### config.mk
export PLATFORM = asap7
export DESIGN_NAME = id_issue_flat
export DESIGN_NICKNAME = d
export VERILOG_FILES = /design/src/rtl/id_issue_pkg.sv /design/src/rtl/id_issue_if.sv /design/src/rtl/id_decode.sv /design/src/rtl/id_issue.sv /design/src/flat_wrapper.sv
export SDC_FILE = /design/constraint.sdc
export NUM_CORES = 1
export LEC_CHECK = 0
export BUFFER_PORTS_ARGS = -buffer_cell BUFx2_ASAP7_75t_R
export CORE_MARGIN = 1
export CORE_UTILIZATION = 25
export CORNER = TC
export DETAILED_ROUTE_END_ITERATION = 8
export HOLD_SLACK_MARGIN = 6.0
export PLACE_DENSITY = 0.48
export SETUP_SLACK_MARGIN = 2.0
export SYNTH_ARGS = -nofsm -noshare
export SYNTH_HDL_FRONTEND = slang
export SYNTH_SLANG_ARGS = --single-unit
### constraint.sdc
# times in ps, capacitances in fF
create_clock -name clk -period 380 [get_ports clk]
set_clock_uncertainty 5 [all_clocks]
set_input_delay 76 -clock clk [delete_from_list [all_inputs] [get_ports clk]]
set_output_delay 76 -clock clk [all_outputs]
set_load 2 [all_outputs]
### src/rtl/id_issue_pkg.sv
// Shared decode/issue definitions: ALU op codes, RV32I opcode fields and the
// decoded bundle handed to EX.
package id_issue_pkg;

  localparam int unsigned XLEN     = 32;
  localparam int unsigned REG_AW   = 5;
  localparam int unsigned ALU_OP_W = 4;

  localparam logic [ALU_OP_W-1:0] ALU_OP_ADD         = 4'd0;
  localparam logic [ALU_OP_W-1:0] ALU_OP_SUB         = 4'd1;
  localparam logic [ALU_OP_W-1:0] ALU_OP_AND         = 4'd2;
  localparam logic [ALU_OP_W-1:0] ALU_OP_OR          = 4'd3;
  localparam logic [ALU_OP_W-1:0] ALU_OP_XOR         = 4'd4;
  localparam logic [ALU_OP_W-1:0] ALU_OP_LT          = 4'd5;
  localparam logic [ALU_OP_W-1:0] ALU_OP_NONE        = 4'd6;
  localparam logic [ALU_OP_W-1:0] ALU_OP_SHIFT_LEFT  = 4'd7;
  localparam logic [ALU_OP_W-1:0] ALU_OP_SHIFT_RIGHT = 4'd8;

  localparam logic [6:0] OPC_R      = 7'b0110011;
  localparam logic [6:0] OPC_I_ALU  = 7'b0010011;
  localparam logic [6:0] OPC_LOAD   = 7'b0000011;
  localparam logic [6:0] OPC_STORE  = 7'b0100011;
  localparam logic [6:0] OPC_BRANCH = 7'b1100011;

  localparam logic [2:0] F3_ADD_SUB = 3'b000;
  localparam logic [2:0] F3_SLL     = 3'b001;
  localparam logic [2:0] F3_SLT     = 3'b010;
  localparam logic [2:0] F3_XOR     = 3'b100;
  localparam logic [2:0] F3_SRL     = 3'b101;
  localparam logic [2:0] F3_OR      = 3'b110;
  localparam logic [2:0] F3_AND     = 3'b111;
  localparam logic [2:0] F3_LW      = 3'b010;
  localparam logic [2:0] F3_SW      = 3'b010;
  localparam logic [2:0] F3_BEQ     = 3'b000;
  localparam logic [2:0] F3_BNE     = 3'b001;

  localparam logic [6:0] F7_ZERO = 7'b0000000;
  localparam logic [6:0] F7_ALT  = 7'b0100000;

  typedef struct packed {
    logic [ALU_OP_W-1:0] aluop;
    logic                alusrc;
    logic [XLEN-1:0]     imme;
    logic                memwrite;
    logic                memread;
    logic                regwrite;
    logic                branch;
    logic                branch_ne;
    logic                illegal;
    logic [REG_AW-1:0]   rs1;
    logic [REG_AW-1:0]   rs2;
    logic [REG_AW-1:0]   rd;
  } id_bundle_t;

  localparam id_bundle_t BUNDLE_RST = '{aluop: ALU_OP_NONE, default: '0};

  function automatic logic [XLEN-1:0] sext12(input logic [11:0] v);
    return {{(XLEN-12){v[11]}}, v};
  endfunction

endpackage

### src/rtl/id_issue_if.sv
// Fetch-side and EX-side handshake bundle of the decode/issue stage.
interface id_issue_if;
  import id_issue_pkg::*;

  logic [XLEN-1:0]     IF_inst;
  logic                IF_valid;
  logic                IF_ready;
  logic                ID_flush;
  logic                ID_valid;
  logic                ID_ready;
  logic [ALU_OP_W-1:0] ID_aluop;
  logic                ID_alusrc;
  logic [XLEN-1:0]     ID_imme;
  logic                ID_memwrite;
  logic                ID_memread;
  logic                ID_regwrite;
  logic                ID_branch;
  logic                ID_branch_ne;
  logic                ID_illegal;
  logic [REG_AW-1:0]   ID_rs1;
  logic [REG_AW-1:0]   ID_rs2;
  logic [REG_AW-1:0]   ID_rd;

  modport master (
    output IF_inst, IF_valid, ID_flush, ID_ready,
    input  IF_ready, ID_valid, ID_aluop, ID_alusrc, ID_imme, ID_memwrite,
           ID_memread, ID_regwrite, ID_branch, ID_branch_ne, ID_illegal,
           ID_rs1, ID_rs2, ID_rd
  );

  modport slave (
    input  IF_inst, IF_valid, ID_flush, ID_ready,
    output IF_ready, ID_valid, ID_aluop, ID_alusrc, ID_imme, ID_memwrite,
           ID_memread, ID_regwrite, ID_branch, ID_branch_ne, ID_illegal,
           ID_rs1, ID_rs2, ID_rd
  );

endinterface

### src/rtl/id_decode.sv
// Purely combinational RV32I subset decoder producing the EX control bundle.
module id_decode
  import id_issue_pkg::*;
(
  input  logic [XLEN-1:0] inst,
  output id_bundle_t      bundle_c
);

  logic [6:0]          opcode;
  logic [2:0]          f3;
  logic [6:0]          f7;
  logic [XLEN-1:0]     imm_i;
  logic [XLEN-1:0]     imm_s;
  logic [XLEN-1:0]     imm_b;
  logic [XLEN-1:0]     imm_sh;

  logic                legal;
  logic [ALU_OP_W-1:0] aluop;
  logic                alusrc;
  logic [XLEN-1:0]     imme;
  logic                memwrite;
  logic                memread;
  logic                regwrite;
  logic                branch;
  logic                branch_ne;

  assign opcode = inst[6:0];
  assign f3     = inst[14:12];
  assign f7     = inst[31:25];
  assign imm_i  = sext12(inst[31:20]);
  assign imm_s  = sext12({inst[31:25], inst[11:7]});
  assign imm_b  = {{(XLEN-13){inst[31]}}, inst[31], inst[7], inst[30:25], inst[11:8], 1'b0};
  assign imm_sh = {(XLEN-5)'(0), inst[24:20]};

  always_comb begin
    legal     = 1'b0;
    aluop     = ALU_OP_NONE;
    alusrc    = 1'b0;
    imme      = '0;
    memwrite  = 1'b0;
    memread   = 1'b0;
    regwrite  = 1'b0;
    branch    = 1'b0;
    branch_ne = 1'b0;

    case (opcode)
      OPC_R: begin
        legal    = 1'b1;
        regwrite = 1'b1;
        case (f3)
          F3_ADD_SUB: begin
            if (f7 == F7_ZERO)     aluop = ALU_OP_ADD;
            else if (f7 == F7_ALT) aluop = ALU_OP_SUB;
            else                   legal = 1'b0;
          end
          F3_AND: aluop = ALU_OP_AND;
          F3_OR:  aluop = ALU_OP_OR;
          F3_XOR: aluop = ALU_OP_XOR;
          F3_SLT: aluop = ALU_OP_LT;
          F3_SLL: begin
            if (f7 == F7_ZERO) aluop = ALU_OP_SHIFT_LEFT;
            else               legal = 1'b0;
          end
          F3_SRL: begin
            if (f7 == F7_ZERO) aluop = ALU_OP_SHIFT_RIGHT;
            else               legal = 1'b0;
          end
          default: legal = 1'b0;
        endcase
      end
      OPC_I_ALU: begin
        legal    = 1'b1;
        alusrc   = 1'b1;
        regwrite = 1'b1;
        imme     = imm_i;
        case (f3)
          F3_ADD_SUB: aluop = ALU_OP_ADD;
          F3_AND:     aluop = ALU_OP_AND;
          F3_OR:      aluop = ALU_OP_OR;
          F3_XOR:     aluop = ALU_OP_XOR;
          F3_SLT:     aluop = ALU_OP_LT;
          // Immediate shifts carry only a shamt; srai-style upper bits are rejected.
          F3_SLL: begin
            imme = imm_sh;
            if (f7 == F7_ZERO) aluop = ALU_OP_SHIFT_LEFT;
            else               legal = 1'b0;
          end
          F3_SRL: begin
            imme = imm_sh;
            if (f7 == F7_ZERO) aluop = ALU_OP_SHIFT_RIGHT;
            else               legal = 1'b0;
          end
          default: legal = 1'b0;
        endcase
      end
      OPC_LOAD: begin
        if (f3 == F3_LW) begin
          legal    = 1'b1;
          aluop    = ALU_OP_ADD;
          alusrc   = 1'b1;
          memread  = 1'b1;
          regwrite = 1'b1;
          imme     = imm_i;
        end
      end
      OPC_STORE: begin
        if (f3 == F3_SW) begin
          legal    = 1'b1;
          aluop    = ALU_OP_ADD;
          alusrc   = 1'b1;
          memwrite = 1'b1;
          imme     = imm_s;
        end
      end
      OPC_BRANCH: begin
        if (f3 == F3_BEQ || f3 == F3_BNE) begin
          legal     = 1'b1;
          aluop     = ALU_OP_SUB;
          branch    = 1'b1;
          branch_ne = f3[0];
          imme      = imm_b;
        end
      end
      default: legal = 1'b0;
    endcase

    bundle_c     = BUNDLE_RST;
    bundle_c.rs1 = inst[19:15];
    bundle_c.rs2 = inst[24:20];
    bundle_c.rd  = inst[11:7];
    if (legal) begin
      bundle_c.aluop     = aluop;
      bundle_c.alusrc    = alusrc;
      bundle_c.imme      = imme;
      bundle_c.memwrite  = memwrite;
      bundle_c.memread   = memread;
      bundle_c.regwrite  = regwrite;
      bundle_c.branch    = branch;
      bundle_c.branch_ne = branch_ne;
    end else begin
      bundle_c.illegal   = 1'b1;
    end
  end

endmodule

### src/rtl/id_issue.sv
// Registered decode/issue stage: valid/ready intake, output register, flush.
// Define ID_SKID_EN for a 1-entry skid register and a registered IF_ready.
module id_issue
  import id_issue_pkg::*;
#(
  parameter bit NOP_ILLEGAL = 1'b1
) (
  input  logic        clk,
  input  logic        rst,
  id_issue_if.slave   bus
);

  id_bundle_t dec_c;
  id_bundle_t out_q;
  logic       out_valid_q;
  logic       if_ready_c;
  logic       out_free_c;
  logic       accept_c;
  logic       keep_c;

  id_decode u_decode (
    .inst     (bus.IF_inst),
    .bundle_c (dec_c)
  );

  assign out_free_c = ~out_valid_q | bus.ID_ready;
  assign accept_c   = bus.IF_valid & if_ready_c;
  // Dropped illegal words are consumed from fetch but never stored.
  assign keep_c     = accept_c & (NOP_ILLEGAL | ~dec_c.illegal);

`ifdef ID_SKID_EN
  id_bundle_t skid_q;
  logic       skid_valid_q;
  logic       if_ready_q;

  // Flush overrides the registered ready so nothing is accepted and then discarded.
  assign if_ready_c = if_ready_q & ~bus.ID_flush;

  always_ff @(posedge clk or posedge rst) begin
    if (rst) begin
      out_q        <= BUNDLE_RST;
      out_valid_q  <= 1'b0;
      skid_q       <= BUNDLE_RST;
      skid_valid_q <= 1'b0;
      if_ready_q   <= 1'b1;
    end else if (bus.ID_flush) begin
      out_valid_q  <= 1'b0;
      skid_valid_q <= 1'b0;
      if_ready_q   <= 1'b1;
    end else if (out_free_c) begin
      if (skid_valid_q) begin
        out_q        <= skid_q;
        out_valid_q  <= 1'b1;
        skid_valid_q <= 1'b0;
        if_ready_q   <= 1'b1;
      end else begin
        out_valid_q  <= keep_c;
        if (keep_c) out_q <= dec_c;
      end
    end else if (keep_c) begin
      skid_q       <= dec_c;
      skid_valid_q <= 1'b1;
      if_ready_q   <= 1'b0;
    end
  end
`else
  assign if_ready_c = out_free_c & ~bus.ID_flush;

  always_ff @(posedge clk or posedge rst) begin
    if (rst) begin
      out_q       <= BUNDLE_RST;
      out_valid_q <= 1'b0;
    end else if (bus.ID_flush) begin
      out_valid_q <= 1'b0;
    end else if (out_free_c) begin
      out_valid_q <= keep_c;
      if (keep_c) out_q <= dec_c;
    end
  end
`endif

  assign bus.IF_ready     = if_ready_c;
  assign bus.ID_valid     = out_valid_q;
  assign bus.ID_aluop     = out_q.aluop;
  assign bus.ID_alusrc    = out_q.alusrc;
  assign bus.ID_imme      = out_q.imme;
  assign bus.ID_memwrite  = out_q.memwrite;
  assign bus.ID_memread   = out_q.memread;
  assign bus.ID_regwrite  = out_q.regwrite;
  assign bus.ID_branch    = out_q.branch;
  assign bus.ID_branch_ne = out_q.branch_ne;
  assign bus.ID_illegal   = out_q.illegal;
  assign bus.ID_rs1       = out_q.rs1;
  assign bus.ID_rs2       = out_q.rs2;
  assign bus.ID_rd        = out_q.rd;

endmodule

### src/flat_wrapper.sv
// flat-port wrapper written by rule: the top's interface ports become plain ports
module id_issue_flat import id_issue_pkg::*;
#(
  parameter bit NOP_ILLEGAL = 1'b1
)
  (clk, rst, bus_IF_inst, bus_IF_valid, bus_ID_flush, bus_ID_ready, bus_IF_ready, bus_ID_valid, bus_ID_aluop, bus_ID_alusrc, bus_ID_imme, bus_ID_memwrite, bus_ID_memread, bus_ID_regwrite, bus_ID_branch, bus_ID_branch_ne, bus_ID_illegal, bus_ID_rs1, bus_ID_rs2, bus_ID_rd);
  id_issue_if bus_i ();
  input  logic clk;
  input  logic rst;
  input wire logic [$bits(bus_i.IF_inst)-1:0] bus_IF_inst;
  input wire logic [$bits(bus_i.IF_valid)-1:0] bus_IF_valid;
  input wire logic [$bits(bus_i.ID_flush)-1:0] bus_ID_flush;
  input wire logic [$bits(bus_i.ID_ready)-1:0] bus_ID_ready;
  output wire logic [$bits(bus_i.IF_ready)-1:0] bus_IF_ready;
  output wire logic [$bits(bus_i.ID_valid)-1:0] bus_ID_valid;
  output wire logic [$bits(bus_i.ID_aluop)-1:0] bus_ID_aluop;
  output wire logic [$bits(bus_i.ID_alusrc)-1:0] bus_ID_alusrc;
  output wire logic [$bits(bus_i.ID_imme)-1:0] bus_ID_imme;
  output wire logic [$bits(bus_i.ID_memwrite)-1:0] bus_ID_memwrite;
  output wire logic [$bits(bus_i.ID_memread)-1:0] bus_ID_memread;
  output wire logic [$bits(bus_i.ID_regwrite)-1:0] bus_ID_regwrite;
  output wire logic [$bits(bus_i.ID_branch)-1:0] bus_ID_branch;
  output wire logic [$bits(bus_i.ID_branch_ne)-1:0] bus_ID_branch_ne;
  output wire logic [$bits(bus_i.ID_illegal)-1:0] bus_ID_illegal;
  output wire logic [$bits(bus_i.ID_rs1)-1:0] bus_ID_rs1;
  output wire logic [$bits(bus_i.ID_rs2)-1:0] bus_ID_rs2;
  output wire logic [$bits(bus_i.ID_rd)-1:0] bus_ID_rd;
  assign bus_i.IF_inst = bus_IF_inst;
  assign bus_i.IF_valid = bus_IF_valid;
  assign bus_i.ID_flush = bus_ID_flush;
  assign bus_i.ID_ready = bus_ID_ready;
  assign bus_IF_ready = bus_i.IF_ready;
  assign bus_ID_valid = bus_i.ID_valid;
  assign bus_ID_aluop = bus_i.ID_aluop;
  assign bus_ID_alusrc = bus_i.ID_alusrc;
  assign bus_ID_imme = bus_i.ID_imme;
  assign bus_ID_memwrite = bus_i.ID_memwrite;
  assign bus_ID_memread = bus_i.ID_memread;
  assign bus_ID_regwrite = bus_i.ID_regwrite;
  assign bus_ID_branch = bus_i.ID_branch;
  assign bus_ID_branch_ne = bus_i.ID_branch_ne;
  assign bus_ID_illegal = bus_i.ID_illegal;
  assign bus_ID_rs1 = bus_i.ID_rs1;
  assign bus_ID_rs2 = bus_i.ID_rs2;
  assign bus_ID_rd = bus_i.ID_rd;
  id_issue #(.NOP_ILLEGAL(NOP_ILLEGAL)) u_core (.clk(clk), .rst(rst), .bus(bus_i));
endmodule
# [After elaboration in Yosys (flattened, before gate mapping)]
# Cells that the tools add are included.
# Widths: inputs -> output; s select.
[totals] output_inout_bits=60 reg_bits=59 romBits=0 latch_bits=0 in_bits=37 mem_bits_rw=0 mem_count=0 elab_cells=73
[op_classes] reduce_logical=10 shifts=0 n_lt_le_gt_ge=0 eq_ne=12 multipliers=0 bitwise_logic=5 div=0 n_mux=33 add_sub_neg=0
[ops] operator="$mux 32" n=4
[ops] operator="$pmux 32 s4" n=1
[ops] operator="$pmux 4 s7" n=2
[ops] operator="$mux 42" n=1
[ops] operator="$eq 7x6->1 const B" n=3
[ops] operator="$pmux 4 s4" n=1
[ops] operator="$mux 1" n=14
[ops] operator="$eq 3x3->1 const B" n=4
[ops] operator="$mux 3" n=4
[ops] operator="$eq 7x2->1 const B" n=1
[ops] operator="$eq 7x5->1 const B" n=1
[ops] operator="$eq 7x7->1 const B" n=1
[ops] operator="$logic_not 7->1" n=1
[ops] operator="$pmux 1 s2" n=3
[ops] operator="$reduce_or 2->1" n=3
[ops] operator="$reduce_or 5->1" n=1
[ops] operator="$mux 4" n=1
[ops] operator="$pmux 1 s4" n=1
[ops] operator="$reduce_or 4->1" n=1
[ops] operator="$eq 3x1->1 const B" n=1
[ops] operator="$eq 3x2->1 const B" n=1
[ops] operator="$logic_not 3->1" n=1
[ops] operator="$pmux 1 s3" n=1
[ops] operator="$reduce_and 3->1" n=1
[ops] operator="5 further kinds" n=7

# [Depth between registers and ports, before layout]
[depth] depth_word=6 ltp_mapped=7 ltp_nobuf=5

# [Modules after synthesis]
# A second synthesis with hierarchy kept.
[unflattened] hier_cells=410 hier_area_um2=52.182
[modules_own_cells] module="id_issue" cells_per_inst=266 seq_area_each_um2=22.366 area_each_um2=39.337 instances=1
[modules_own_cells] module="id_decode" cells_per_inst=144 seq_area_each_um2=0.000 area_each_um2=12.845 instances=1

# [Worst setup path before layout]
# Ideal clock, no wire load.
[synth_path] path_type="input to register" from="in bus_IF_inst[25]" to="reg u_core.out_q, in the netlist u_core.bus.ID_regwrite" stages=6 arrival_time_ps=279.7 setup_slack_ps=76.4 path_cell_list="OR4x1 OR4x2 AOI221x1 AO211x2 BUFx6f AO22x2"
[synth_between] elab_chain_cells=6 word_cells_on_any_way=9 classes_between="eq/ne: 1; mux: 7; reduce/logical: 1"
[synth_lines] element="start: declaration" line_no="flat_wrapper.sv:10" rtl="input wire logic [$bits(bus_i.IF_inst)-1:0] bus_IF_inst;"
[synth_lines] element="$eq 7x6->1" line_no="id_decode.sv:53" rtl="else if (f7 == F7_ALT) aluop = ALU_OP_SUB;"
[synth_lines] element="$mux 1" line_no="id_decode.sv:53"
[synth_lines] element="$mux 1" line_no="id_decode.sv:52" rtl="if (f7 == F7_ZERO) aluop = ALU_OP_ADD;"
[synth_lines] element="$pmux 1 s3" line_no="id_decode.sv:50" rtl="case (f3)"
[synth_lines] element="$pmux 1 s4 (*)" line_no="id_decode.sv:46" rtl="case (opcode)"
[synth_lines] element="$mux 42 (*)" line_no="id_decode.sv:131" rtl="if (legal) begin"
[synth_lines] element="end signal: assignment" line_no="id_issue.sv:71" rtl="out_q <= BUNDLE_RST;"
[synth_lines] element="end signal: assignment" line_no="id_issue.sv:77" rtl="if (keep_c) out_q <= dec_c;"
[synth_lines] element="end: declaration" line_no="id_issue.sv:14" rtl="id_bundle_t out_q;"
# Mark *: on every way between the ends. The rest lies on a longest branch, timed or not.
# A chain may end at the register's enable or synchronous reset.

==> qor.csv <==
stage,metric,value,unit
critical_path,CP max FO,21,
synthesis,Synth Register Bits,40,
floorplanning,die footprint,190,µm²
placed_design,DPL Wire Length,657,µm
placed_design,Port-buffer cells,96,
route,Via Count,2669,
power_and_ir_drop,PwrDens,5390,nW/µm²
clock_tree,post_cts resized,0,
route,Via density,5.85,
sta,Final Hold Vio Count,0,
sta,fin. max-slew vios,0,
synthesis,top_reg_cell synth,DFFASRHQNx1,
critical_path,slack of the worst reg-to-reg path,106,ps
critical_path,Critical Path Start,u_core.bus.ID_imme[30],
floorplanning,core area,136,µm²
run,maxcap violations,0,
floorplanning,die width,13.8,µm
power_and_ir_drop,Peak VDD IR,1.83,mV
synthesis,Yosys warnings,1,
sta,RSZ-0062 raised after global routing,false,
floorplanning,FP Rows,43,
clock_tree,postcts setup bufs,0,
critical_path,required time of the critical path,299,ps
synthesis,Post-synth top cells,"INVx1 (49), DFFASRHQNx1 (40), BUFx2 (29), OA21x2 (22), OR2x2 (15)",
global_routing,Global Route Usage Sum,5.63,%
route,ANT nets after route,0,
clock_tree,CTS Hold Bufs,0,
global_routing,first-pass GRT wire length,1350,µm
cells_and_area,footprint of the multi-input gates,15.0,µm²
clock_tree,clock latency on the worst-skew pair,56,ps
critical_path,critical path arrival,218,ps
clock_tree,CTS tree,done,
cells_and_area,Layout Nets,407,
synthesis,Cell variety after synth,31,
cells_and_area,cell area after layout,44.8,µm²
route,drt pass-1 iters,4,
cells_and_area,filler instances,687,
synthesis,Yosys top cell by area,DFFASRHQNx1,
power_and_ir_drop,total power,0.000241,W
critical_path,R2R Path Start,u_core.bus.ID_valid,
critical_path,CP peak stage delay,59,ps
clock_tree,CTS Buf Count,5,
route,Total Routed Length,870,µm
synthesis,"top cells by area, synth","DFFASRHQNx1 (44%), OA21x2 (6.5%), INVx1 (6.2%)",
global_routing,grt ovf,0,
sta,post-route setup TNS,0,ps
route,Iteration-0 DRC Markers,47,
synthesis,sequential fraction of the synthesis area,43.8,%
route,DRC,0,
global_routing,vias in the first global route,2622,
synthesis,Synth top area share,43.8,%
synthesis,Syn Area/Cell,0.136,µm²
synthesis,ys async rst share,100,%
floorplanning,Vert. Die Dim,13.8,µm
cells_and_area,P&R area growth vs syn,29.2,%
power_and_ir_drop,Leak Pwr,33.7,nW
sta,Worst slew margin,62.7,%
sta,WHS,30.9,ps
placed_design,GPL Wtd Cong,0.526,
sta,final setup fails,0,
cells_and_area,register area,15.2,µm²
synthesis,Mapped Area,34.7,µm²
clock_tree,CTS root buffer,BUFx4,
critical_path,RR Endpoint,u_core.bus.ID_imme[30],
critical_path,nature of the critical path endpoint,primary output,
route,per-cell routed wire length,1.91,µm
placed_design,Placed Area,44.0,µm²
critical_path,Critical Path Sink,bus_ID_imme[16],
cells_and_area,diodes inserted,0,
sta,Worst Tran Pin Value,119,ps
critical_path,crit-path cells,INVx1 > BUFx2,
synthesis,Mapped Cells,254,
cells_and_area,share of cells above drive strength 1,47.8,%
floorplanning,IO Count,97,
critical_path,Critical Path Start Type,flip-flop,
clock_tree,Max Root-Sink Buffers,2,
critical_path,"Max stage delay cell, worst path",DFFASRHQNx1,
clock_tree,CTS H-tree lvls,2,
run_status,run status,"finished, final reports clean",
global_routing,largest net degree at the start of global routing,29,
worst_hold_path,Worst Hold Class,input port to flip-flop,
critical_path,CP Class,flip-flop to primary output,
sta,fmax,3.35,GHz
clock_tree,"CTS clk-pin slew, worst paths",25,ps
critical_path,R2R depth,5,
clock_tree,clk sink count,40,
sta,fin crit share,78.6,%
sta,min Tclk post-route,299,ps
synthesis,"count leader, synth",INVx1,
floorplanning,Starting Density,25.5,%
==> final cells by class <==
class                   instances  share of cell area [%]
tie cells                      40                    3.91
inverters                      50                    4.95
multi-input cells             133                    33.5
clock buffers                   6                    1.60
clock inverters                 1                   0.195
repair buffers                100                    16.4
well taps                      86                    5.60
flip-flops and latches         40                    33.9
==> metrics by stage <==
stage | utilization [%] | worst slack (ps) | cells
floorplan | - | 76.4 | 293
global placement | 32.3 | 44.8 | 449
detailed placement | 32.3 | 41.3 | 449
CTS | 32.9 | 77.0 | 456
global route | 32.9 | 63.5 | 456
finish | 32.9 | 81.2 | 456
==> kinds of logic after synthesis <==
| kind of cell | after synthesis | synth area share (%) |
|---|---|---|
| AOI/OAI and AO/OA | 68 | 26.2 |
| buffers and inverters | 80 | 12.9 |
| DFF | 40 | 43.8 |
| other | 1 | 0.126 |
| and+or+nand+nor | 65 | 17.1 |
==> cell usage in the layout, fill, tap and decap left out, types with 8 or more instances in the layout <==
cell type / synthesis / final
AND3x1: 10 / 10
AO22x1: 11 / 11
AO21x1: 12 / 12
TIEHIx1: 1 / 40
INVx1: 49 / 48
AND2x2: 14 / 14
OR2x2: 15 / 15
DFFASRHQNx1: 40 / 40
AO31x2: 8 / 8
OA21x2: 22 / 22
BUFx2: 29 / 96
==> critical path, delay by kind of cell, from the launching register on <==
| kind | cells | cell delay, ps |
|---|---|---|
| buffers and inverters | 2 | 99 |
| DFF | 1 | 59 |
==> state kept, by name, indices dropped and copies added, names as in the netlist <==
signal and count:
u_core.bus.ID_rs1 5, u_core.bus.ID_branch_ne 1, u_core.bus.ID_rs2 5, u_core.bus.ID_alusrc 1
u_core.bus.ID_regwrite 1, u_core.bus.ID_imme 13, u_core.bus.ID_illegal 1, u_core.bus.ID_rd 5
u_core.bus.ID_branch 1, u_core.bus.ID_aluop 4, u_core.bus.ID_memwrite 1, u_core.bus.ID_valid 1
u_core.bus.ID_memread 1
==> layer usage <==
| layer | GRT usage [%] | vias up | wire length [µm] |
|---|---|---|---|
| M1 | - | 1019 | - |
| M2 | 12.6 | 1453 | 367 |
| M3 | 10.6 | 139 | 398 |
| M4 | 2.71 | 58 | 69 |
| M5 | 1.75 | 0 | 34 |
| M6 | 0 | 0 | 0 |
| M7 | 0 | - | 0 |
==> how the worst min path moves through the flow <==
| stage | startpoint | end | slack (ps) | depth (start not counted) |
|---|---|---|---|---|
| final | bus_IF_inst[27] | u_core.bus.ID_imme[7] | 31 | 2 |
| after global routing | bus_IF_inst[27] | u_core.bus.ID_imme[7] | 28 | 2 |
| after CTS | bus_IF_inst[27] | u_core.bus.ID_imme[7] | 30 | 2 |
| after detailed placement | u_core.bus.ID_branch_ne | u_core.bus.ID_branch_ne | 65 | 2 |
| after global placement | u_core.bus.ID_branch_ne | u_core.bus.ID_branch_ne | 65 | 2 |
| after floorplan | u_core.bus.ID_aluop[3] | u_core.bus.ID_aluop[3] | 72 | 2 |
==> report_power, final <==
group          internal [W]  switching, W   total, W
registers         0.0000977    0.00000236   0.000100
clock network     0.0000362     0.0000439  0.0000801
logic             0.0000268     0.0000341  0.0000609
total              0.000161     0.0000803   0.000241
No activity file was read; power rests on OpenSTA's default activity.
